===== src/rtl/if_pc_gen_if.sv =====
// Fetch-PC generator bus: redirect requests and stall in, fetch PC, flush and pending status out.
// With IF_PC_ALIGN_CHK_EN defined the bus also carries Addr_Err.
interface if_pc_gen_if #(
    parameter int ADDR_W = 32
);
    logic              Stall_IF;
    logic              Exc_Req;
    logic              Branch_Taken_MEM;
    logic [ADDR_W-1:0] Branch_Dest_MEM;
    logic              Jump_Control_ID;
    logic [ADDR_W-1:0] Jump_Dest_ID;
    logic [ADDR_W-1:0] PC_IF;
    logic [ADDR_W-1:0] PC_Plus_Inc_IF;
    logic              Flush_IF;
    logic              Redirect_Pend;
`ifdef IF_PC_ALIGN_CHK_EN
    logic              Addr_Err;
`endif

    modport master (
        output Stall_IF, Exc_Req, Branch_Taken_MEM, Branch_Dest_MEM,
               Jump_Control_ID, Jump_Dest_ID,
        input  PC_IF, PC_Plus_Inc_IF, Flush_IF, Redirect_Pend
`ifdef IF_PC_ALIGN_CHK_EN
       ,input  Addr_Err
`endif
    );

    modport slave (
        input  Stall_IF, Exc_Req, Branch_Taken_MEM, Branch_Dest_MEM,
               Jump_Control_ID, Jump_Dest_ID,
        output PC_IF, PC_Plus_Inc_IF, Flush_IF, Redirect_Pend
`ifdef IF_PC_ALIGN_CHK_EN
       ,output Addr_Err
`endif
    );
endinterface


===== src/rtl/if_pc_gen.sv =====
// IF-stage registered PC generator with exception/branch/jump/sequential selection and a stall redirect buffer.
// Optional target alignment check enabled by defining IF_PC_ALIGN_CHK_EN.
module if_pc_gen #(
    parameter int                ADDR_W    = 32,
    parameter int                INC       = 4,
    parameter logic [ADDR_W-1:0] RESET_VEC = '0,
    parameter logic [ADDR_W-1:0] EXC_VEC   = ADDR_W'(32'h0000_0180)
) (
    input  logic          Clk,
    input  logic          Reset,
    if_pc_gen_if.slave    bus
);

    localparam logic [ADDR_W-1:0] INC_W = ADDR_W'(INC);

    typedef enum logic {IDLE, PEND} state_e;

    state_e            state_q, state_d;
    logic [ADDR_W-1:0] pc_q, pc_d;
    logic [ADDR_W-1:0] pend_pc_q, pend_pc_d;
    logic              pend_exc_q, pend_exc_d;
`ifdef IF_PC_ALIGN_CHK_EN
    logic              addr_err_q, addr_err_d;
    logic              misaligned;
`endif

    logic              live;
    logic              apply;
    logic [ADDR_W-1:0] live_tgt;
    logic [ADDR_W-1:0] raw_tgt;
    logic [ADDR_W-1:0] redirect_pc;
    logic [ADDR_W-1:0] pc_plus_inc;

    assign live        = bus.Exc_Req | bus.Branch_Taken_MEM | bus.Jump_Control_ID;
    assign apply       = !bus.Stall_IF && (live || state_q == PEND);
    assign pc_plus_inc = pc_q + INC_W;

    // Live target is what gets buffered; raw target also weighs the buffer when it is released.
    always_comb begin
        // NOTE: every comb output gets a default first, so no path can infer a latch.
        live_tgt = bus.Jump_Dest_ID;
        if (bus.Exc_Req)               live_tgt = EXC_VEC;
        else if (bus.Branch_Taken_MEM) live_tgt = bus.Branch_Dest_MEM;

        raw_tgt = pend_pc_q;
        if (bus.Exc_Req)                          raw_tgt = EXC_VEC;
        else if (state_q == PEND && pend_exc_q)   raw_tgt = EXC_VEC;
        else if (bus.Branch_Taken_MEM)            raw_tgt = bus.Branch_Dest_MEM;
        else if (bus.Jump_Control_ID)             raw_tgt = bus.Jump_Dest_ID;
    end

`ifdef IF_PC_ALIGN_CHK_EN
    assign misaligned  = |raw_tgt[1:0];
    assign redirect_pc = misaligned ? EXC_VEC : raw_tgt;
`else
    assign redirect_pc = raw_tgt;
`endif

    // State register
    always_ff @(posedge Clk or posedge Reset) begin
        if (Reset) begin
            state_q    <= IDLE;
            pc_q       <= RESET_VEC;
            pend_pc_q  <= '0;
            pend_exc_q <= 1'b0;
`ifdef IF_PC_ALIGN_CHK_EN
            addr_err_q <= 1'b0;
`endif
        end else begin
            // NOTE: non-blocking so every flop samples the pre-edge values of the others.
            state_q    <= state_d;
            pc_q       <= pc_d;
            pend_pc_q  <= pend_pc_d;
            pend_exc_q <= pend_exc_d;
`ifdef IF_PC_ALIGN_CHK_EN
            addr_err_q <= addr_err_d;
`endif
        end
    end

    // Next-state and datapath
    always_comb begin
        state_d    = state_q;
        pc_d       = pc_q;
        pend_pc_d  = pend_pc_q;
        pend_exc_d = pend_exc_q;
`ifdef IF_PC_ALIGN_CHK_EN
        addr_err_d = apply && misaligned;
`endif
        unique case (state_q)
            IDLE: begin
                if (bus.Stall_IF) begin
                    if (live) begin
                        pend_pc_d  = live_tgt;
                        pend_exc_d = bus.Exc_Req;
                        state_d    = PEND;
                    end
                end else begin
                    pc_d = live ? redirect_pc : pc_plus_inc;
                end
            end
            PEND: begin
                if (bus.Stall_IF) begin
                    // A buffered exception may only be displaced by a newer exception.
                    if (live && (!pend_exc_q || bus.Exc_Req)) begin
                        pend_pc_d  = live_tgt;
                        pend_exc_d = bus.Exc_Req;
                    end
                end else begin
                    pc_d       = redirect_pc;
                    pend_exc_d = 1'b0;
                    state_d    = IDLE;
                end
            end
            default: state_d = IDLE;
        endcase
    end

    // Outputs
    always_comb begin
        bus.PC_IF          = pc_q;
        bus.PC_Plus_Inc_IF = pc_plus_inc;
        bus.Flush_IF       = !Reset && apply;
        bus.Redirect_Pend  = (state_q == PEND);
`ifdef IF_PC_ALIGN_CHK_EN
        bus.Addr_Err       = addr_err_q;
`endif
    end

endmodule


===== src/flat_wrapper.sv =====
// flat-port wrapper written by rule: the top's interface ports become plain ports
module if_pc_gen_flat 
#(
    parameter int                ADDR_W    = 32,
    parameter int                INC       = 4,
    parameter logic [ADDR_W-1:0] RESET_VEC = '0,
    parameter logic [ADDR_W-1:0] EXC_VEC   = ADDR_W'(32'h0000_0180)
)
  (Clk, Reset, bus_Stall_IF, bus_Exc_Req, bus_Branch_Taken_MEM, bus_Branch_Dest_MEM, bus_Jump_Control_ID, bus_Jump_Dest_ID, bus_PC_IF, bus_PC_Plus_Inc_IF, bus_Flush_IF, bus_Redirect_Pend);
  if_pc_gen_if #(.ADDR_W(ADDR_W)) bus_i ();
  input  logic Clk;
  input  logic Reset;
  input wire logic [$bits(bus_i.Stall_IF)-1:0] bus_Stall_IF;
  input wire logic [$bits(bus_i.Exc_Req)-1:0] bus_Exc_Req;
  input wire logic [$bits(bus_i.Branch_Taken_MEM)-1:0] bus_Branch_Taken_MEM;
  input wire logic [$bits(bus_i.Branch_Dest_MEM)-1:0] bus_Branch_Dest_MEM;
  input wire logic [$bits(bus_i.Jump_Control_ID)-1:0] bus_Jump_Control_ID;
  input wire logic [$bits(bus_i.Jump_Dest_ID)-1:0] bus_Jump_Dest_ID;
  output wire logic [$bits(bus_i.PC_IF)-1:0] bus_PC_IF;
  output wire logic [$bits(bus_i.PC_Plus_Inc_IF)-1:0] bus_PC_Plus_Inc_IF;
  output wire logic [$bits(bus_i.Flush_IF)-1:0] bus_Flush_IF;
  output wire logic [$bits(bus_i.Redirect_Pend)-1:0] bus_Redirect_Pend;
  assign bus_i.Stall_IF = bus_Stall_IF;
  assign bus_i.Exc_Req = bus_Exc_Req;
  assign bus_i.Branch_Taken_MEM = bus_Branch_Taken_MEM;
  assign bus_i.Branch_Dest_MEM = bus_Branch_Dest_MEM;
  assign bus_i.Jump_Control_ID = bus_Jump_Control_ID;
  assign bus_i.Jump_Dest_ID = bus_Jump_Dest_ID;
  assign bus_PC_IF = bus_i.PC_IF;
  assign bus_PC_Plus_Inc_IF = bus_i.PC_Plus_Inc_IF;
  assign bus_Flush_IF = bus_i.Flush_IF;
  assign bus_Redirect_Pend = bus_i.Redirect_Pend;
  if_pc_gen #(.ADDR_W(ADDR_W), .INC(INC), .RESET_VEC(RESET_VEC), .EXC_VEC(EXC_VEC)) u_core (.Clk(Clk), .Reset(Reset), .bus(bus_i));
endmodule

===== config.mk =====
export PLATFORM = ihp-sg13g2
export DESIGN_NAME = if_pc_gen_flat
export DESIGN_NICKNAME = d
export VERILOG_FILES = /design/src/rtl/if_pc_gen_if.sv /design/src/rtl/if_pc_gen.sv /design/src/flat_wrapper.sv
export SDC_FILE = /design/constraint.sdc
export NUM_CORES = 1
export LEC_CHECK = 0
export BUFFER_PORTS_ARGS = -buffer_cell sg13g2_buf_2
export CAP_MARGIN = 10
export CORE_ASPECT_RATIO = 1.2
export CORE_MARGIN = 20
export CORE_UTILIZATION = 50
export DETAILED_ROUTE_END_ITERATION = 8
export GPL_ROUTABILITY_DRIVEN = 1
export PLACE_DENSITY_LB_ADDON = 0.12
export SLEW_MARGIN = 20
export SYNTH_ARGS = -nofsm -noshare
export SYNTH_HDL_FRONTEND = slang
export SYNTH_SLANG_ARGS = --single-unit

===== constraint.sdc =====
create_clock -name Clk -period 4.5 [get_ports Clk]
set_input_delay 1.125 -clock Clk [delete_from_list [all_inputs] [get_ports Clk]]
set_output_delay 1.125 -clock Clk [all_outputs]
set_load 0.005 [all_outputs]

# Yosys cells after proc, flatten, opt, wreduce, memory -nomap -nowiden
# Index checks and enable logic that the tools add are counted.
[totals]
register_bits = 66
latchBits = 0
ram_bits = 0
mem_bits_ro = 0
in_bits = 70
out_inout_bits = 66
wordCells = 51
n_memories = 0
[op_classes]
n_addsub = 1
mul = 0
div = 0
order_cmp = 0
n_eq_ne = 7
shift = 0
muxes = 24
bitwise_logic = 3
n_reduce_logical = 12
[op_table]
columns = ["operator", "count"]
rows = [
  ["$mux 32", 13],
  ["$pmux 32 s2", 2],
  ["$add 32x3->32 const B", 1],
  ["$ne 2x2->1 const B", 5],
  ["$mux 1", 7],
  ["$logic_and 1x1->1", 4],
  ["$pmux 1 s2", 2],
  ["$reduce_and 4->1", 1],
  ["$logic_not 1->1", 3],
  ["$ne 3x3->1 const B", 1],
  ["$reduce_and 3->1", 1],
  ["$logic_or 1x1->1", 2],
  ["$ne 2x1->1 const B", 1],
  ["$or 1x1->1", 2],
  ["$reduce_and 2->1", 1],
  ["$not 1->1", 1],
]

# Logic depth before layout (Yosys ltp)
# Gate-level depths: netlist of the first run.
[logic_depth]
word_depth = 7
depth_mapped = 8
mapped_depth_nobuf = 5

# Worst setup path before layout of the first run
# Ideal clock, no wire load.
[synth_path]
path_kind = "input to output"
startpoint = "in bus_Jump_Control_ID"
endpoint = "out bus_Flush_IF"
arrival_ps = 1753
required_time_ps = 3375
setup_slack_ps = 1622
cell_stages = 5
n_path_buf = 2
path_cell_list = "buf_1 or4_1 buf_1 nand2_1 nor2_1"
[synth_between]
elab_chain_cells = 4
[synth_rtl]
columns = ["element", "line_no", "source"]
rows = [
  ["start, declared", "flat_wrapper.sv:17", "input wire logic [$bits(bus_i.Jump_Control_ID)-1:0] bus_Jump_Control_ID;"],
  ["$or 1x1->1", "if_pc_gen.sv:34", "assign live = bus.Exc_Req | bus.Branch_Taken_MEM | bus.Jump_Control_ID;"],
  ["$logic_or 1x1->1", "if_pc_gen.sv:35", "assign apply = !bus.Stall_IF && (live || state_q == PEND);"],
  ["$logic_and 1x1->1", "if_pc_gen.sv:35", ""],
  ["$logic_and 1x1->1", "if_pc_gen.sv:123", "bus.Flush_IF = !Reset && apply;"],
  ["end, declared", "flat_wrapper.sv:21", "output wire logic [$bits(bus_i.Flush_IF)-1:0] bus_Flush_IF;"],
]
# Every way passes these cells.

# Worst setup path after layout of the first run
[layout_path]
startpoint = "reg u_core.pc_q[2] (netlist: u_core.bus.PC_IF[2])"
endpoint = "out bus_PC_Plus_Inc_IF[21]"
[layout_between]
elab_chain_cells = 1
[layout_rtl]
columns = ["element", "line_no", "source"]
rows = [
  ["start, declared", "if_pc_gen.sv:19", "logic [ADDR_W-1:0] pc_q, pc_d;"],
  ["start signal, assigned", "if_pc_gen.sv:72", "pc_q <= pc_d;"],
  ["$add 32x3->32", "if_pc_gen.sv:36", "assign pc_plus_inc = pc_q + INC_W;"],
  ["end, declared", "flat_wrapper.sv:20", "output wire logic [$bits(bus_i.PC_Plus_Inc_IF)-1:0] bus_PC_Plus_Inc_IF;"],
]
# Every way passes these cells.

==> results of run 1 <==
[layout make-up]
| cell class | count | area [um^2] |
|---|---|---|
| repair buffers | 202 | 1710 |
| multi-input cells | 467 | 4800 |
| fillers | 916 | 6270 |
| clock inverters | 14 | 76.2 |
| inverters | 13 | 70.8 |
| clock buffers | 17 | 749 |
| flip-flops and latches | 66 | 3230 |
[layer usage]
| metal | share of wire | vias up | track usage |
|---|---|---|---|
| Metal1 | - | 2500 | - |
| Metal2 | 0.51 | 2291 | 0.243 |
| Metal3 | 0.45 | 161 | 0.155 |
| Metal4 | 0.036 | 4 | 0.00154 |
| Metal5 | 0.0014 | - | 0 |
[tightest hold or removal path, delay by kind of cell (launching register included)]
family	cells	cell delay (ns)
AO/OA/AOI/OAI	1	0.03
AND/OR/NAND/NOR	1	0.06
flip-flops	1	0.18
[cells in the final DEF, fill, tap and decap left out, types with 32 or more instances in the layout]
cell type | Yosys | final
nand2b_1 | 38 | 38
o21ai_1 | 54 | 54
buf_1 | 47 | 67
buf_2 | 6 | 135
dfrbpq_1 | 66 | 66
a21oi_1 | 73 | 73
mux2_1 | 36 | 36
nor2b_1 | 32 | 32
nand2_1 | 61 | 61
[flip-flops by register name, indices dropped and copies added (netlist names)]
| register | cells |
|---|---|
| u_core.bus.Redirect_Pend | 1 |
| u_core.pend_pc_q | 32 |
| u_core.pend_exc_q | 1 |
| u_core.bus.PC_IF | 32 |
[cell families after synthesis]
group,Yosys count
flip-flops,66
XOR/XNOR,29
buffers and inverters,82
AND/OR/NAND/NOR,244
AO/OA/AOI/OAI,158
multiplexers,36
[how the worst min path moves through the flow]
stage | from | to | slack (ns)
after floorplan | u_core.pend_pc_q[7] | u_core.pend_pc_q[7] | 0.28
after global placement | u_core.pend_pc_q[7] | u_core.pend_pc_q[7] | 0.29
after detailed placement | u_core.pend_pc_q[7] | u_core.pend_pc_q[7] | 0.30
after CTS | u_core.pend_pc_q[7] | u_core.pend_pc_q[7] | 0.30
after global routing | u_core.pend_pc_q[0] | u_core.pend_pc_q[0] | 0.33
final | u_core.pend_pc_q[7] | u_core.pend_pc_q[7] | 0.31
[power breakdown]
part	switching [mW]	internal (mW)
registers	0.0364	0.867
logic	0.121	0.123
clock network	0.228	0.540
total	0.385	1.53
==> flow_metrics.tcl, run 1 <==
set metrics [dict create \
    status "finished with violations" \
    violations "max-fanout violations" \
    crit_chain "nand3_1 > nor4_2 > buf_1 > nand3_1 > xnor2_1 > buf_2" \
    hold_class "flip-flop to flip-flop" \
    syn_area_um2 8830 \
    required_ns 3.38 \
    diodes 0 \
    yosys-top-cells-area "dfrbpq_1 37%, a21oi_1 7.5%, mux2_1 7.4%" \
    metal3_length_mm 9.88 \
    dpl_cell_area_um2 9820 \
    skew_ns 0.00558 \
    postSynthCellCount 615 \
    h-tree-depth 4 \
    fmax_mhz 312 \
    muxShareOfSynthArea 0.0739 \
    cap_violations 0 \
    path_buf_inv 2 \
    final_cell_area_um2 10600 \
    die_w_um 161 \
    synth_nets 685 \
    totalWireLength_mm 21.8 \
    first_pass_iters 5 \
    post_drt_wl_per_cell_um 27.9 \
    hold_path_depth 2 \
    syn_avg_cell_area_um2 14.4 \
    cts_sinks 66 \
    holdWs_ns 0.305 \
    place_inst 748 \
    grt_use_total 0.0973 \
    wl_metal4_um 778 \
    worst_path_largest_cell_delay_ns 0.42 \
    synthSimpleGateAreaFrac 0.253 \
    worst_path_most_repeated_cell "nand3_1" \
    rsz0062_at_grt "no" \
    slew_headroom 0.842 \
    fin_ws_ns 1.30 \
    pre_cts_ws_ns 1.51 \
    r2r_end "u_core.bus.PC_IF[23]" \
    drt-metal2-wl_mm 11.1 \
    antenna_found_initial 0 \
    finalNonFillerCells 779 \
    synth_most_common_cell "a21oi_1" \
    p_per_area_nw_per_um2 180 \
    cp_slowest_cell "nor4_2" \
    period_share 0.712 \
    rrSetupSlack_ns 2.57 \
    grt_pass1_wl_mm 32.9 \
    finalHoldViolCount 0 \
    areaGrowthSynthToFinish_pct 20.5 \
    floorplan.initialDensity 0.522 \
    final_layout_size_suffix_gt1_frac 0.204 \
    io_buffers 135 \
    cp-endpoint "bus_PC_Plus_Inc_IF[21]" \
    drt_iter0_markers 359 \
    gp_congestion 0.530 \
    cp.arrival_ns 2.08 \
    min_period_ns 3.20 \
    synth_seq_cells 66 \
    final_util 0.629 \
    synth_flop_cell "dfrbpq_1" \
    overflow 0 \
    yosysTopAreaCell "dfrbpq_1" \
    cts_buffer_depth 2 \
    tightest_slew_ns 0.397 \
    post-dp-hpwl_mm 17.2 \
    yosysUniqueCellTypes 33 \
    ant_nets 0 \
    synthTopCellsByCount "73 x a21oi_1, 66 x dfrbpq_1, 61 x nand2_1" \
    rr_worst_depth 6 \
    nNetsFinal 837 \
    critPathLaunch "u_core.bus.PC_IF[2]" \
    synth_top_area_share 0.366 \
    cp-end-kind "output port" \
    clk_latency_ns 0.29 \
    drv_fanout 1 \
    drc 0 \
    synth-xor-area-share 0.0477 \
    root_buffer "buf_8" \
    power_mw 1.92 \
    ys_seq_area_frac 0.366 \
    critPathKind "flip-flop to output port" \
    die_y_um 186 \
    cts_tree "built" \
    core_area_um2 16900 \
    yosys_warnings 1 \
    synth_compound_area_frac 0.169 \
    tns_ns 0 \
    cts_hold_buffers 0 \
    setup_viol 0 \
    crit_fanout 8 \
    ir_worst_vdd_uv 3850 \
    maxSlewViolCount 0 \
    viasPerCell 6.36 \
    r2r_start "u_core.bus.PC_IF[2]" \
    io_pins 136 \
    nWellTaps 0 \
    p_leak_nw 456 \
    startpoint_type "flip-flop" \
    grt_pass1_vias 4926 \
    grt_start_max_net_pins 17 \
    path_depth 6 \
    row_count 37 \
    crit_family "simple AND/OR/NAND/NOR gates" \
    numCtsBuffers 17 \
    cts_resized 0 \
    via_count 4956 \
    die_area_um2 29900 \
    postCtsSetupBuffers 0 \
    clkTransAtPathRegs_ns 0.03 \
    synth_comb_area_leader "simple AND/OR/NAND/NOR gates" \
]
No activity file was read; power rests on OpenSTA's default activity.
==> run 2: changes to the inputs <==
clock period = 2.55 ns   (was 4.5 ns; I/O delays follow)
==> run 2 against run 1 <==
Net effect: the flow still finishes with violations (max-fanout violations); non-clock buffer count up 7; first-iteration DRC count up 11%; sequential power up 76%; clock skew down 0.0019 ns; utilization up 0.43 points; flip-flop and latch count unchanged; critical endpoint is now bus_PC_Plus_Inc_IF[31]; final cell count up 0.90%; die area unchanged; via count up 1.5%; power up 76%.
==> flow_metrics.tcl, run 2 (synthesis results as in run 1) <==
set metrics [dict create \
    status "finished with violations" \
    violations "max-fanout violations" \
    cap_violations 0 \
    startpoint_type "flip-flop" \
    critPathKind "flip-flop to output port" \
    antenna_found_initial 0 \
    grt_start_max_net_pins 17 \
    cp_slowest_cell "nand4_1" \
    grt_pass1_vias 5001 \
    power_mw 3.38 \
    die_area_um2 29900 \
    die_y_um 186 \
    totalWireLength_mm 22.6 \
    required_ns 1.91 \
    cp-end-kind "output port" \
    tns_ns 0 \
    hold_start "u_core.pend_pc_q[7]" \
    nWellTaps 0 \
    p_leak_nw 447 \
    drt-metal2-wl_mm 11.4 \
    p_per_area_nw_per_um2 316 \
    clkTransAtPathRegs_ns 0.03 \
    cts_sinks 66 \
    via_count 5031 \
    period_share 0.961 \
    ant_nets 0 \
    final_common_cell "buf_2" \
    min_period_ns 2.45 \
    rr_worst_depth 7 \
    post_drt_wl_per_cell_um 28.7 \
    final_cell_mix "138 x buf_2, 73 x a21oi_1, 70 x buf_1" \
    first_pass_iters 5 \
    floorplan.initialDensity 0.522 \
    hold-path-endpoint "u_core.pend_pc_q[7]" \
    wl_metal4_um 953 \
    cts_buffer_depth 2 \
    die_w_um 161 \
    areaGrowthSynthToFinish_pct 21.3 \
    crit_fanout 7 \
    tightest_slew_ns 0.356 \
    drv_fanout 1 \
    core_area_um2 16900 \
    finalHoldViolCount 0 \
    gp_congestion 0.536 \
    final_layout_size_suffix_gt1_frac 0.207 \
    worst_path_most_repeated_cell "nor2_1" \
    drt_iter0_markers 400 \
    cts_tree "built" \
    h-tree-depth 4 \
    viasPerCell 6.40 \
    cp.arrival_ns 1.81 \
    rsz0062_at_grt "no" \
    hold_class "flip-flop to flip-flop" \
    skew_ns 0.00371 \
    cts_hold_buffers 0 \
    overflow 0 \
    grt_use_total 0.101 \
    row_count 37 \
    io_pins 136 \
    metal3_length_mm 10.2 \
    fmax_mhz 408 \
    hold_path_depth 2 \
    slew_headroom 0.858 \
    diodes 0 \
    maxSlewViolCount 0 \
    drc 0 \
    finalNonFillerCells 786 \
    worst_path_largest_cell_delay_ns 0.36 \
    r2r_end "u_core.bus.PC_IF[16]" \
    grt_pass1_wl_mm 33.9 \
    fillers 944 \
    rrSetupSlack_ns 0.97 \
    clk_latency_ns 0.29 \
    io_buffers 135 \
    ir_worst_vdd_uv 8170 \
    place_inst 754 \
    nNetsFinal 844 \
    post-dp-hpwl_mm 17.9 \
    numCtsBuffers 17 \
    setup_viol 0 \
    r2r_start "u_core.bus.PC_IF[6]" \
    holdWs_ns 0.307 \
    crit_chain "nand2_1 > nor2_1 > nand4_1 > nor2_1 > xor2_1 > buf_2" \
    root_buffer "buf_8" \
]
==> run 2: what timing repair did <==
item / CTS / global route
gates resized for setup: 0 / 0
setup endpoints to repair: 0 / 5
setup buffers: 0 / 1
==> run 2: cell type report <==
type,instances,area [um^2],area share
multi-input combinational,467,4800,0.448
sequential,66,3230,0.302
clock buffer,17,749,0.0699
timing repair buffer,209,1780,0.166
inverter,13,70.8,0.00660
clock inverter,14,76.2,0.00711
==> run 2: stage by stage <==
step	utilization	setup slack [ns]	cell area [um^2]
finish	0.633	0.100	10700
global route	0.633	0.00501	10700
CTS	0.632	0.0689	10700
detailed placement	0.583	0.405	9870
global placement	0.583	0.424	9870
floorplan	-	0.550	8830
==> run 2: worst max-delay path: cells and delay by family (launching register included) <==
kind	cells	cell delay [ns]
simple gates	4	0.99
buf+inv	1	0.11
xor+xnor	1	0.17
flops	1	0.26
==> run 2: layer usage <==
metal / part of all wire / track usage / vias to the layer above
Metal5: 0.00084 / 0 / -
Metal4: 0.042 / 0.00447 / 2
Metal3: 0.45 / 0.160 / 151
Metal2: 0.50 / 0.254 / 2360
Metal1: - / - / 2518
==> run 2: how the worst max path moves through the flow <==
| stage | end | start | cells after the start | slack (ns) |
|---|---|---|---|---|
| after global placement | bus_PC_Plus_Inc_IF[15] | u_core.bus.PC_IF[10] | 6 | 0.42 |
| after global routing | bus_PC_Plus_Inc_IF[31] | u_core.bus.PC_IF[10] | 6 | 0.005 |
| final | bus_PC_Plus_Inc_IF[31] | u_core.bus.PC_IF[6] | 6 | 0.10 |
| after floorplan | u_core.bus.PC_IF[0] | Reset | 1 | 0.55 |
| after CTS | bus_PC_Plus_Inc_IF[15] | u_core.bus.PC_IF[10] | 6 | 0.07 |
| after detailed placement | bus_PC_Plus_Inc_IF[15] | u_core.bus.PC_IF[10] | 6 | 0.41 |
==> run 2: where the power goes <==
group	internal, mW	switching [mW]
combinational	0.219	0.221
clock	0.953	0.395
sequential	1.53	0.0635
total	2.70	0.679
